`config.mk`:
```
export PLATFORM = ihp-sg13g2
export DESIGN_NAME = queue_sched_flat
export DESIGN_NICKNAME = d
export VERILOG_FILES = /design/src/rtl/queue_sched_pkg.sv /design/src/rtl/queue_sched_if.sv /design/src/rtl/queue_sched_rr_arbiter.sv /design/src/rtl/queue_sched.sv /design/src/flat_wrapper.sv
export SDC_FILE = /design/constraint.sdc
export NUM_CORES = 1
export LEC_CHECK = 0
export ABC_AREA = 1
export BUFFER_PORTS_ARGS = -buffer_cell sg13g2_buf_2
export CAP_MARGIN = 40
export CORE_MARGIN = 18
export CORE_UTILIZATION = 50
export DETAILED_ROUTE_END_ITERATION = 8
export HOLD_SLACK_MARGIN = 0.06
export PLACE_DENSITY = 0.85
export SLEW_MARGIN = 20
export SYNTH_ARGS = -nofsm -noshare
export SYNTH_HDL_FRONTEND = slang
export SYNTH_SLANG_ARGS = --single-unit
```
`constraint.sdc`:
```
create_clock -name CLK -period 1.25 [get_ports CLK]
set_input_delay 0 -clock CLK [delete_from_list [all_inputs] [get_ports CLK]]
set_output_delay 0 -clock CLK [all_outputs]
set_load 0.05 [all_outputs]
```
`src/rtl/queue_sched_pkg.sv`:
```
// queue_sched_pkg: shared state encoding, defaults and id-width helper for the queue scheduler
package queue_sched_pkg;
  typedef enum logic [2:0] {IDLE, FILL, PAD, SETTLE, HOLD} state_t;
  localparam int DEF_BYTES_PER_WORD = 4;
  localparam logic [7:0] DEF_PAD_BYTE = 8'h00;
  function automatic int id_w(input int n);
    return $clog2(n);
  endfunction
endpackage

```
`src/rtl/queue_sched_if.sv`:
```
// queue_sched_if: producer byte ports, queue write port and word handshake of the scheduler
interface queue_sched_if import queue_sched_pkg::*; #(parameter int N_REQ = 4);
  logic [N_REQ-1:0] REQ_VALID, REQ_READY, REQ_LAST;
  logic [8*N_REQ-1:0] REQ_DATA;
  logic Q_EN, WORD_VALID, WORD_READY, BUSY;
  logic [7:0] Q_DATA;
  logic [id_w(N_REQ)-1:0] WORD_SRC;
  modport master (
    input REQ_VALID, REQ_DATA, REQ_LAST, WORD_READY,
    output REQ_READY, Q_EN, Q_DATA, WORD_VALID, WORD_SRC, BUSY
  );
  modport slave (
    output REQ_VALID, REQ_DATA, REQ_LAST, WORD_READY,
    input REQ_READY, Q_EN, Q_DATA, WORD_VALID, WORD_SRC, BUSY
  );
endinterface

```
`src/rtl/queue_sched_rr_arbiter.sv`:
```
// rr_arbiter: picks the first set request at or above ptr, wrapping past N_REQ-1
module rr_arbiter import queue_sched_pkg::*; #(
  parameter int N_REQ = 4,
  localparam int IW = id_w(N_REQ)
) (
  input  logic [N_REQ-1:0] req,
  input  logic [IW-1:0]    ptr,
  output logic [IW-1:0]    gnt_id,
  output logic             gnt_any
);
  logic [IW-1:0] idx;
  always_comb begin
    gnt_id = '0;
    idx = '0;
    gnt_any = |req;
    for (int k = N_REQ - 1; k >= 0; k--) begin
      idx = IW'((int'(ptr) + k) % N_REQ);
      gnt_id = req[idx] ? idx : gnt_id;
    end
  end
endmodule

```
`src/rtl/queue_sched.sv`:
```
// queue_sched: round-robin packer of requester bytes into padded queue words with a word handshake
module queue_sched import queue_sched_pkg::*; #(
  parameter int N_REQ = 4,
  parameter int BYTES_PER_WORD = DEF_BYTES_PER_WORD,
  parameter logic [7:0] PAD_BYTE = DEF_PAD_BYTE
) (
  input logic CLK,
  input logic RST,
  queue_sched_if.master bus
);
  localparam int IW = id_w(N_REQ);
  localparam int CW = $clog2(BYTES_PER_WORD) + 1;
  localparam logic [CW-1:0] LAST_CNT = CW'(BYTES_PER_WORD - 1);
  state_t state_q, state_d;
  logic [CW-1:0] cnt_q, cnt_d;
  logic [IW-1:0] src_q, src_d, ptr_q, ptr_d, gnt_id;
  logic [7:0] q_data_q, q_data_d, sel_data;
  logic q_en_q, q_en_d, word_valid_q, word_valid_d, gnt_any, sel_valid, sel_last;
  rr_arbiter #(.N_REQ(N_REQ)) u_arb (
    .req(bus.REQ_VALID),
    .ptr(ptr_q),
    .gnt_id(gnt_id),
    .gnt_any(gnt_any)
  );
  assign sel_valid = bus.REQ_VALID[src_q];
  assign sel_last = bus.REQ_LAST[src_q];
  assign sel_data = bus.REQ_DATA[{src_q, 3'b000} +: 8];
  assign bus.REQ_READY = state_q == FILL ? N_REQ'(1) << src_q : '0;
  assign bus.Q_EN = q_en_q;
  assign bus.Q_DATA = q_data_q;
  assign bus.WORD_VALID = word_valid_q;
  assign bus.WORD_SRC = src_q;
  assign bus.BUSY = state_q != IDLE;
  always_comb begin
    state_d = state_q;
    cnt_d = cnt_q;
    src_d = src_q;
    ptr_d = ptr_q;
    q_en_d = 1'b0;
    q_data_d = q_data_q;
    word_valid_d = word_valid_q;
    case (state_q)
      IDLE: begin
        src_d = gnt_any ? gnt_id : src_q;
        cnt_d = gnt_any ? '0 : cnt_q;
        state_d = gnt_any ? FILL : IDLE;
      end
      FILL: begin
        q_en_d = sel_valid;
        q_data_d = sel_valid ? sel_data : q_data_q;
        cnt_d = sel_valid ? cnt_q + CW'(1) : cnt_q;
        state_d = !sel_valid ? FILL : cnt_q == LAST_CNT ? SETTLE : sel_last ? PAD : FILL;
      end
      PAD: begin
        q_en_d = 1'b1;
        q_data_d = PAD_BYTE;
        cnt_d = cnt_q + CW'(1);
        state_d = cnt_q == LAST_CNT ? SETTLE : PAD;
      end
      SETTLE: begin
        state_d = q_en_q ? SETTLE : HOLD;
        word_valid_d = !q_en_q;
      end
      HOLD: begin
        word_valid_d = !bus.WORD_READY;
        ptr_d = !bus.WORD_READY ? ptr_q : src_q == IW'(N_REQ - 1) ? '0 : src_q + IW'(1);
        state_d = bus.WORD_READY ? IDLE : HOLD;
      end
      default: state_d = IDLE;
    endcase
  end
  always_ff @(posedge CLK or posedge RST) begin
    if (RST) begin
      state_q <= IDLE;
      cnt_q <= '0;
      src_q <= '0;
      ptr_q <= '0;
      q_en_q <= 1'b0;
      q_data_q <= '0;
      word_valid_q <= 1'b0;
    end else begin
      state_q <= state_d;
      cnt_q <= cnt_d;
      src_q <= src_d;
      ptr_q <= ptr_d;
      q_en_q <= q_en_d;
      q_data_q <= q_data_d;
      word_valid_q <= word_valid_d;
    end
  end
endmodule

```
`src/flat_wrapper.sv`:
```
// flat-port wrapper written by rule: the top's interface ports become plain ports
module queue_sched_flat import queue_sched_pkg::*;
#(
  parameter int N_REQ = 4,
  parameter int BYTES_PER_WORD = DEF_BYTES_PER_WORD,
  parameter logic [7:0] PAD_BYTE = DEF_PAD_BYTE
)
  (CLK, RST, bus_REQ_VALID, bus_REQ_DATA, bus_REQ_LAST, bus_WORD_READY, bus_REQ_READY, bus_Q_EN, bus_Q_DATA, bus_WORD_VALID, bus_WORD_SRC, bus_BUSY);
  queue_sched_if #(.N_REQ(N_REQ)) bus_i ();
  input logic CLK;
  input logic RST;
  input wire logic [$bits(bus_i.REQ_VALID)-1:0] bus_REQ_VALID;
  input wire logic [$bits(bus_i.REQ_DATA)-1:0] bus_REQ_DATA;
  input wire logic [$bits(bus_i.REQ_LAST)-1:0] bus_REQ_LAST;
  input wire logic [$bits(bus_i.WORD_READY)-1:0] bus_WORD_READY;
  output wire logic [$bits(bus_i.REQ_READY)-1:0] bus_REQ_READY;
  output wire logic [$bits(bus_i.Q_EN)-1:0] bus_Q_EN;
  output wire logic [$bits(bus_i.Q_DATA)-1:0] bus_Q_DATA;
  output wire logic [$bits(bus_i.WORD_VALID)-1:0] bus_WORD_VALID;
  output wire logic [$bits(bus_i.WORD_SRC)-1:0] bus_WORD_SRC;
  output wire logic [$bits(bus_i.BUSY)-1:0] bus_BUSY;
  assign bus_i.REQ_VALID = bus_REQ_VALID;
  assign bus_i.REQ_DATA = bus_REQ_DATA;
  assign bus_i.REQ_LAST = bus_REQ_LAST;
  assign bus_i.WORD_READY = bus_WORD_READY;
  assign bus_REQ_READY = bus_i.REQ_READY;
  assign bus_Q_EN = bus_i.Q_EN;
  assign bus_Q_DATA = bus_i.Q_DATA;
  assign bus_WORD_VALID = bus_i.WORD_VALID;
  assign bus_WORD_SRC = bus_i.WORD_SRC;
  assign bus_BUSY = bus_i.BUSY;
  queue_sched #(.N_REQ(N_REQ), .BYTES_PER_WORD(BYTES_PER_WORD), .PAD_BYTE(PAD_BYTE)) u_core (.CLK(CLK), .RST(RST), .bus(bus_i));
endmodule
```
==> run summary, run 1 <==
Dpl cells: 262
Combinational cell fraction of total power: 53.5%
CP Data Arrival Time: 1170 ps
Input/output buffers: 59
Dpl cell area: 3020 sq um
Worst setup path category: reg -> reg
CTS sink count: 20
CP endpoint kind: register
Num CTS Buffers: 5
Synthesized area per cell: 12.5 sq um
Vias per cell: 5.49
Cell count of the worst hold path: 3
DRC: 0
Worst reg2reg path depth: 10
Design Area, Final: 3060 sq um
CTS hold repair buffers: 0
Cts repair resizes: 0
ANT nets after route: 0
MaxCap Viol Count: 0
Total number of vias: 1466
Distinct cells, synth: 27
Worst-path maximum fanout: 6
NetSw: 1.51 mW
Critical Path RT: 1310 ps
Flop pwr share: 40.7%
Die W: 106 microns
Cell count after synthesis: 195
WL/cell: 21.9 microns
Tap Cells: 0
IO Pins: 60
Leakage power: 114 nW
Core region area: 4700 sq um
GR Util Metal4: 0%
Largest net degree at the start of global routing: 9
Reg2reg start: u_core.bus.WORD_SRC[1]
Setup Slack @ Placement: 112 ps
RSZ-0062 raised after global routing: no
Endpoints failing setup: 0
HP Start: bus_WORD_READY
Final nets: 312
ANT cells: 0
Status: finished, final reports clean
WL final: 5.85 mm
Maximum clock path buffer count: 2
Routability cong.: 0.496
Filler cells: 279
Die ar.: 11200 sq um
Worst Hold End: u_core.ptr_q[1]
Core Rows: 18
GRT Metal2 Usage: 20.0%
Drt initial violations: 118
Peak Freq: 0.903 GHz
TritonCTS clock tree: done
Max-fanout violation count: 0
Clock share of power: 5.8%
Compound-Gate Fraction of Synth Area: 15.4%
Slew Limit Fails: 0
Final Power: 3.47 mW
Metal3 usage: 10.2%
Startpoint types: register
H-tree levels: 2
Share of layout cells above drive strength 1: 30.7%
Xor and xnor area share after synthesis: 1.19%
Die height: 106 microns
Vias in the first global route: 1392
Worst clock skew: 1.84 ps
Setup TNS Final: 0 ps
Synthesis-stage register bit count: 20
Simple-Gate Fraction of Synth Area: 34.6%
Router iterations before antenna repair: 4
Initial Utilization: 51.7%
Slew @ Worst Pin: 257 ps
Util after Layout: 65.2%
Fin. Hold Viols: 0
Syn nets: 238
Area grow syn2layout: 26.0%
VDD IR max: 0.0165 V
Register clock-pin slew on the reported worst setup and hold paths: 50 ps
Final worst slack: 142 ps
Mux cell area share after synthesis: 0%
Slew HR: 89.7%
Crit path time final: 1110 ps
Reg2reg setup slack: 140 ps
Synth area leaders: dfrbpq_1 (40%), nand2_1 (15%), a22oi_1 (7.1%)
Critical R2R Capture: u_core.bus.Q_DATA[0]
Post-CTS setup repair buffer count: 0
Initial antenna violation count: 0
Biggest area consumer among synthesized cells: dfrbpq_1
Synth Cell Area: 2430 sq um
Gr busiest metal: Metal2
HP Class: in -> reg
Hold Slack: 104 ps
Wire length of the first global-routing pass: 8.68 mm
Main combinational cell family by area after synthesis: simple AND/OR/NAND/NOR gates
Finished Layout Cells: 267
Top-area cell type share of the netlist area: 40.3%
Switching Share: 43.4%
Worst-Skew Late Latency: 190 ps
DP HPWL: 4.99 mm
Syn. warnings: 1
Pwr dens: 1130 nW/um^2
Clk root buf: buf_2
Post-synthesis sequential area ratio: 40.3%
Grt ovf: 0
Total track usage: 7.23%
Internal Power: 1.96 mW
Period utilisation layout: 88.6%
## worst max-delay path: stages, from the launching register on
cell,delay (ps)
dfrbpq_2,230
inv_2,40
nand2_2,60
nor2_2,60
nor2_1,40
nor2b_2,80
nor2_2,70
buf_1,130
buf_1,130
nand3_1,90
o21ai_1,50
## state kept, by name, summed over array words and instances (netlist names)
| name | cells |
|---|---|
| u_core.bus.WORD_VALID | 1 |
| u_core.cnt_q | 3 |
| u_core.state_q | 3 |
| u_core.bus.Q_DATA | 8 |
| u_core.bus.WORD_SRC | 2 |
| u_core.ptr_q | 2 |
| u_core.bus.Q_EN | 1 |
## cell type report
type	instances	area [sq um]	share of cell area (%)
clock buffers	5	45.4	1.48
inverters	30	178	5.80
multi-input cells	142	1240	40.6
flip-flops and latches	20	983	32.1
repair buffers	70	615	20.1
## placed cells by master (no fill, tap or decap), types with 2 or more instances in the layout
| master | count |
|---|---|
| nand2_1 | 51 |
| buf_1 | 11 |
| nor2_2 | 5 |
| buf_2 | 64 |
| o21ai_1 | 14 |
| nor2b_2 | 2 |
| inv_1 | 26 |
| a21oi_1 | 5 |
| dfrbpq_1 | 18 |
| nor2_1 | 18 |
| nand3_1 | 11 |
| inv_2 | 2 |
| nor3_1 | 4 |
| inv_4 | 2 |
| nor2b_1 | 3 |
| a22oi_1 | 16 |
| nand2_2 | 4 |
| dfrbpq_2 | 2 |
## per-layer routing
layer   vias up  routed length [microns]
Metal1      792                        -
Metal3       49                     2150
Metal4        0                      316
Metal5        -                        0
Metal2      625                     3380
## synth_stat cells
cell type  number
nor2_2          5
nand2b_1        1
xor2_1          1
a21o_1          1
nand2_1        51
a21oi_2         1
nand2_2         4
inv_2           2
inv_4           2
nor4_1          1
buf_4           1
inv_1          26
dfrbpq_1       20
xnor2_1         1
a22oi_1        16
nand3_1        11
nor3_1          4
nor2b_2         2
nand4_1         1
nand3b_1        1
nor2b_1         3
nor2_1         18
a21oi_1         5
buf_1           1
o21ai_1        14
and2_1          1
buf_2           1
## power by group through the flow
stage | clock (mW) | sequential (mW) | combinational (mW)
final | 0.200 | 1.41 | 1.86
after CTS | 0.209 | 1.41 | 1.86
after global placement | 0 | 1.41 | 1.82
after global routing | 0.234 | 1.44 | 2.07
after floorplan | 0 | 1.63 | 1.14
after detailed placement | 0 | 1.42 | 1.85
## worst max-delay path by stage
stage	slack [ps]	cells past startpoint	startpoint	end
floorplan	100	7	u_core.state_q[2]	u_core.cnt_q[1]
global placement	170	9	u_core.bus.WORD_SRC[0]	u_core.bus.Q_DATA[1]
detailed placement	110	9	u_core.bus.WORD_SRC[0]	u_core.bus.Q_DATA[0]
CTS	100	9	u_core.bus.WORD_SRC[0]	u_core.bus.Q_DATA[0]
global route	10	11	u_core.ptr_q[0]	u_core.bus.WORD_SRC[0]
finish	140	10	u_core.bus.WORD_SRC[1]	u_core.bus.Q_DATA[0]
## kinds of logic (layout without fill, tap and decap cells)
| family | after synthesis | count (layout) |
|---|---|---|
| AND/OR/NAND/NOR | 103 | 103 |
| AO/OA/AOI/OAI | 37 | 37 |
| buffers and inverters | 33 | 105 |
| flip-flops | 20 | 20 |
| XOR/XNOR | 2 | 2 |
Power figures use the tool's default switching activity.
==> inputs of run 2 (changes only) <==
- CORE_UTILIZATION: 50 -> 45
- PLACE_DENSITY: 0.85 -> 0.81
- clock period: 1.25 -> 0.95 ns (I/O delays scaled with it)
==> run 2 against run 1 <==
- the run now ends with negative setup slack unresolved
- routed wire length grew 6.6%
- via count grew 7.4%
- maximum frequency grew 9.6%
- sequential power grew 33%
- flip-flop and latch count is the same
- non-clock buffer count grew 27
- global-route usage shrank 0.081 points
- cell area grew 13%
- combinational power grew 65%
- critical endpoint is now u_core.bus.Q_DATA[7]
- largest cell class unchanged
==> run summary, run 2 (synthesis results as in run 1) <==
Status: finished, violations left
Failing checks: negative setup slack
DP HPWL: 5.12 mm
Die height: 110 microns
CP Data Arrival Time: 1070 ps
Endpoints failing setup: 13
Most frequent cells in the layout: buf_2 (66), nand2_1 (49), buf_1 (27)
Final worst slack: -60.3 ps
Slew Limit Fails: 0
Initial antenna violation count: 0
Slew HR: 92.8%
Wire length of the first global-routing pass: 9.71 mm
Combinational cell fraction of total power: 57.2%
Startpoint types: register
Area of the multi-input gates: 1280 sq um
Register clock-pin slew on the reported worst setup and hold paths: 40 ps
Slowest CP cell: dfrbpq_2
Period utilisation layout: 106%
NetSw: 2.22 mW
Maximum clock path buffer count: 2
Grt ovf: 0
MaxCap Viol Count: 0
Metal3 WL: 2.86 mm
CTS sink count: 20
Internal Power: 3.15 mW
Area grow syn2layout: 43.1%
Setup Slack @ Placement: -75.3 ps
Wire length on Metal2: 3.22 mm
Max-fanout violation count: 0
Routability cong.: 0.576
Switching Share: 41.3%
RSZ-0062 raised after global routing: yes
Crit path time final: 1010 ps
IO Pins: 60
TritonCTS clock tree: done
Input/output buffers: 59
Total track usage: 7.15%
Critical Path RT: 1010 ps
Crit-path cells: inv_4 > nand2_2 > nor2_2 > nor2_2 > nor2b_2 > nor2_2 > nor2b_2 > inv_4 > buf_4 > o21ai_1
H-tree levels: 2
Tap Cells: 0
Filler cells: 279
Clk root buf: buf_4
Fin. Hold Viols: 0
Num CTS Buffers: 5
HP Class: in -> async
WL final: 6.23 mm
ANT cells: 0
Worst clock skew: 5.29 ps
Core region area: 5240 sq um
Dpl cells: 280
WL/cell: 21.0 microns
Peak Freq: 0.990 GHz
Most used cell, CP: nor2_2
Core Rows: 19
Slowest stage delay, CP: 230 ps
Routed length on Metal4: 156 microns
Design Area, Final: 3480 sq um
Finished Layout Cells: 297
WP buf/inv: 3
Die W: 110 microns
Share of layout cells above drive strength 1: 39.1%
Dpl cell area: 3220 sq um
Slew @ Worst Pin: 182 ps
DRC: 0
Flop pwr share: 35.0%
Max reg flops: 8
Worst setup path category: reg -> reg
Leakage power: 134 nW
Drt initial violations: 69
Pwr dens: 1540 nW/um^2
Most common cell after layout, fill and taps aside: buf_2
Initial Utilization: 46.4%
ANT nets after route: 0
Largest net degree at the start of global routing: 9
Router iterations before antenna repair: 4
Die ar.: 12000 sq um
VDD IR max: 0.0258 V
Total number of vias: 1574
Hold Slack: 94.1 ps
CP endpoint kind: register
FF+latch area: 989 sq um
Vias per cell: 5.30
Worst-path maximum fanout: 5
Vias in the first global route: 1590
Cell family with most CP delay: simple AND/OR/NAND/NOR gates
Final nets: 339
Clock share of power: 7.8%
Worst-Skew Late Latency: 190 ps
==> run 2: cell type report <==
class	instances	area share, %
Inverter	30	5.48
Clock buffer	8	2.71
Multi-Input combinational cell	142	36.9
Timing Repair Buffer	97	26.4
Sequential cell	20	28.4
==> run 2: path summary, 6_finish.rpt <==
check | startpoint | endpoint | slack, ps | cells past startpoint
max in group asynchronous | RST | u_core.bus.Q_DATA[5] | 650 | 3
hold / removal | RST | u_core.cnt_q[2] | 90 | 2
hold reg to reg | u_core.cnt_q[1] | u_core.cnt_q[1] | 300 | 2
setup reg to reg | u_core.bus.WORD_SRC[0] | u_core.bus.Q_DATA[7] | -60 | 10
min in group CLK | bus_REQ_DATA[19] | u_core.bus.Q_DATA[3] | 100 | 5
setup / recovery | u_core.bus.WORD_SRC[0] | u_core.bus.Q_DATA[7] | -60 | 10
==> run 2: metrics by stage <==
| step | power [mW] | TNS, ps | util [%] |
|---|---|---|---|
| 4_1_cts | 5.16 | -420 | 64.5 |
| 6_report | 5.37 | -557 | 66.4 |
| 2_1_floorplan | 3.67 | -1250 | - |
| 3_5_place_dp | 4.62 | -662 | 61.4 |
| 5_1_grt | 5.72 | -1570 | 66.4 |
| 3_3_place_gp | 4.57 | -341 | 61.4 |
==> run 2: repair_timing <==
action / CTS / global route
setup buffers: 6 / 4
endpoints found under the setup margin: 16 / 20
hold buffers: 0 / 0
pin swaps: 7 / 5
gates resized for setup: 6 / 21
==> run 2: per-layer routing <==
layer / vias to the layer above / share of wire, % / track usage [%]
Metal1: 848 / - / -
Metal4: 0 / 2.5 / 0
Metal5: - / 0 / 0
Metal3: 37 / 46 / 11.3
Metal2: 689 / 52 / 18.1
==> run 2: power by group through the flow <==
stage / registers [mW] / logic [mW] / clock network [mW]
final: 1.88 / 3.07 / 0.419
after global routing: 1.91 / 3.35 / 0.457
after CTS: 1.87 / 2.87 / 0.425
after detailed placement: 1.88 / 2.74 / 0
after global placement: 1.87 / 2.70 / 0
after floorplan: 2.15 / 1.52 / 0
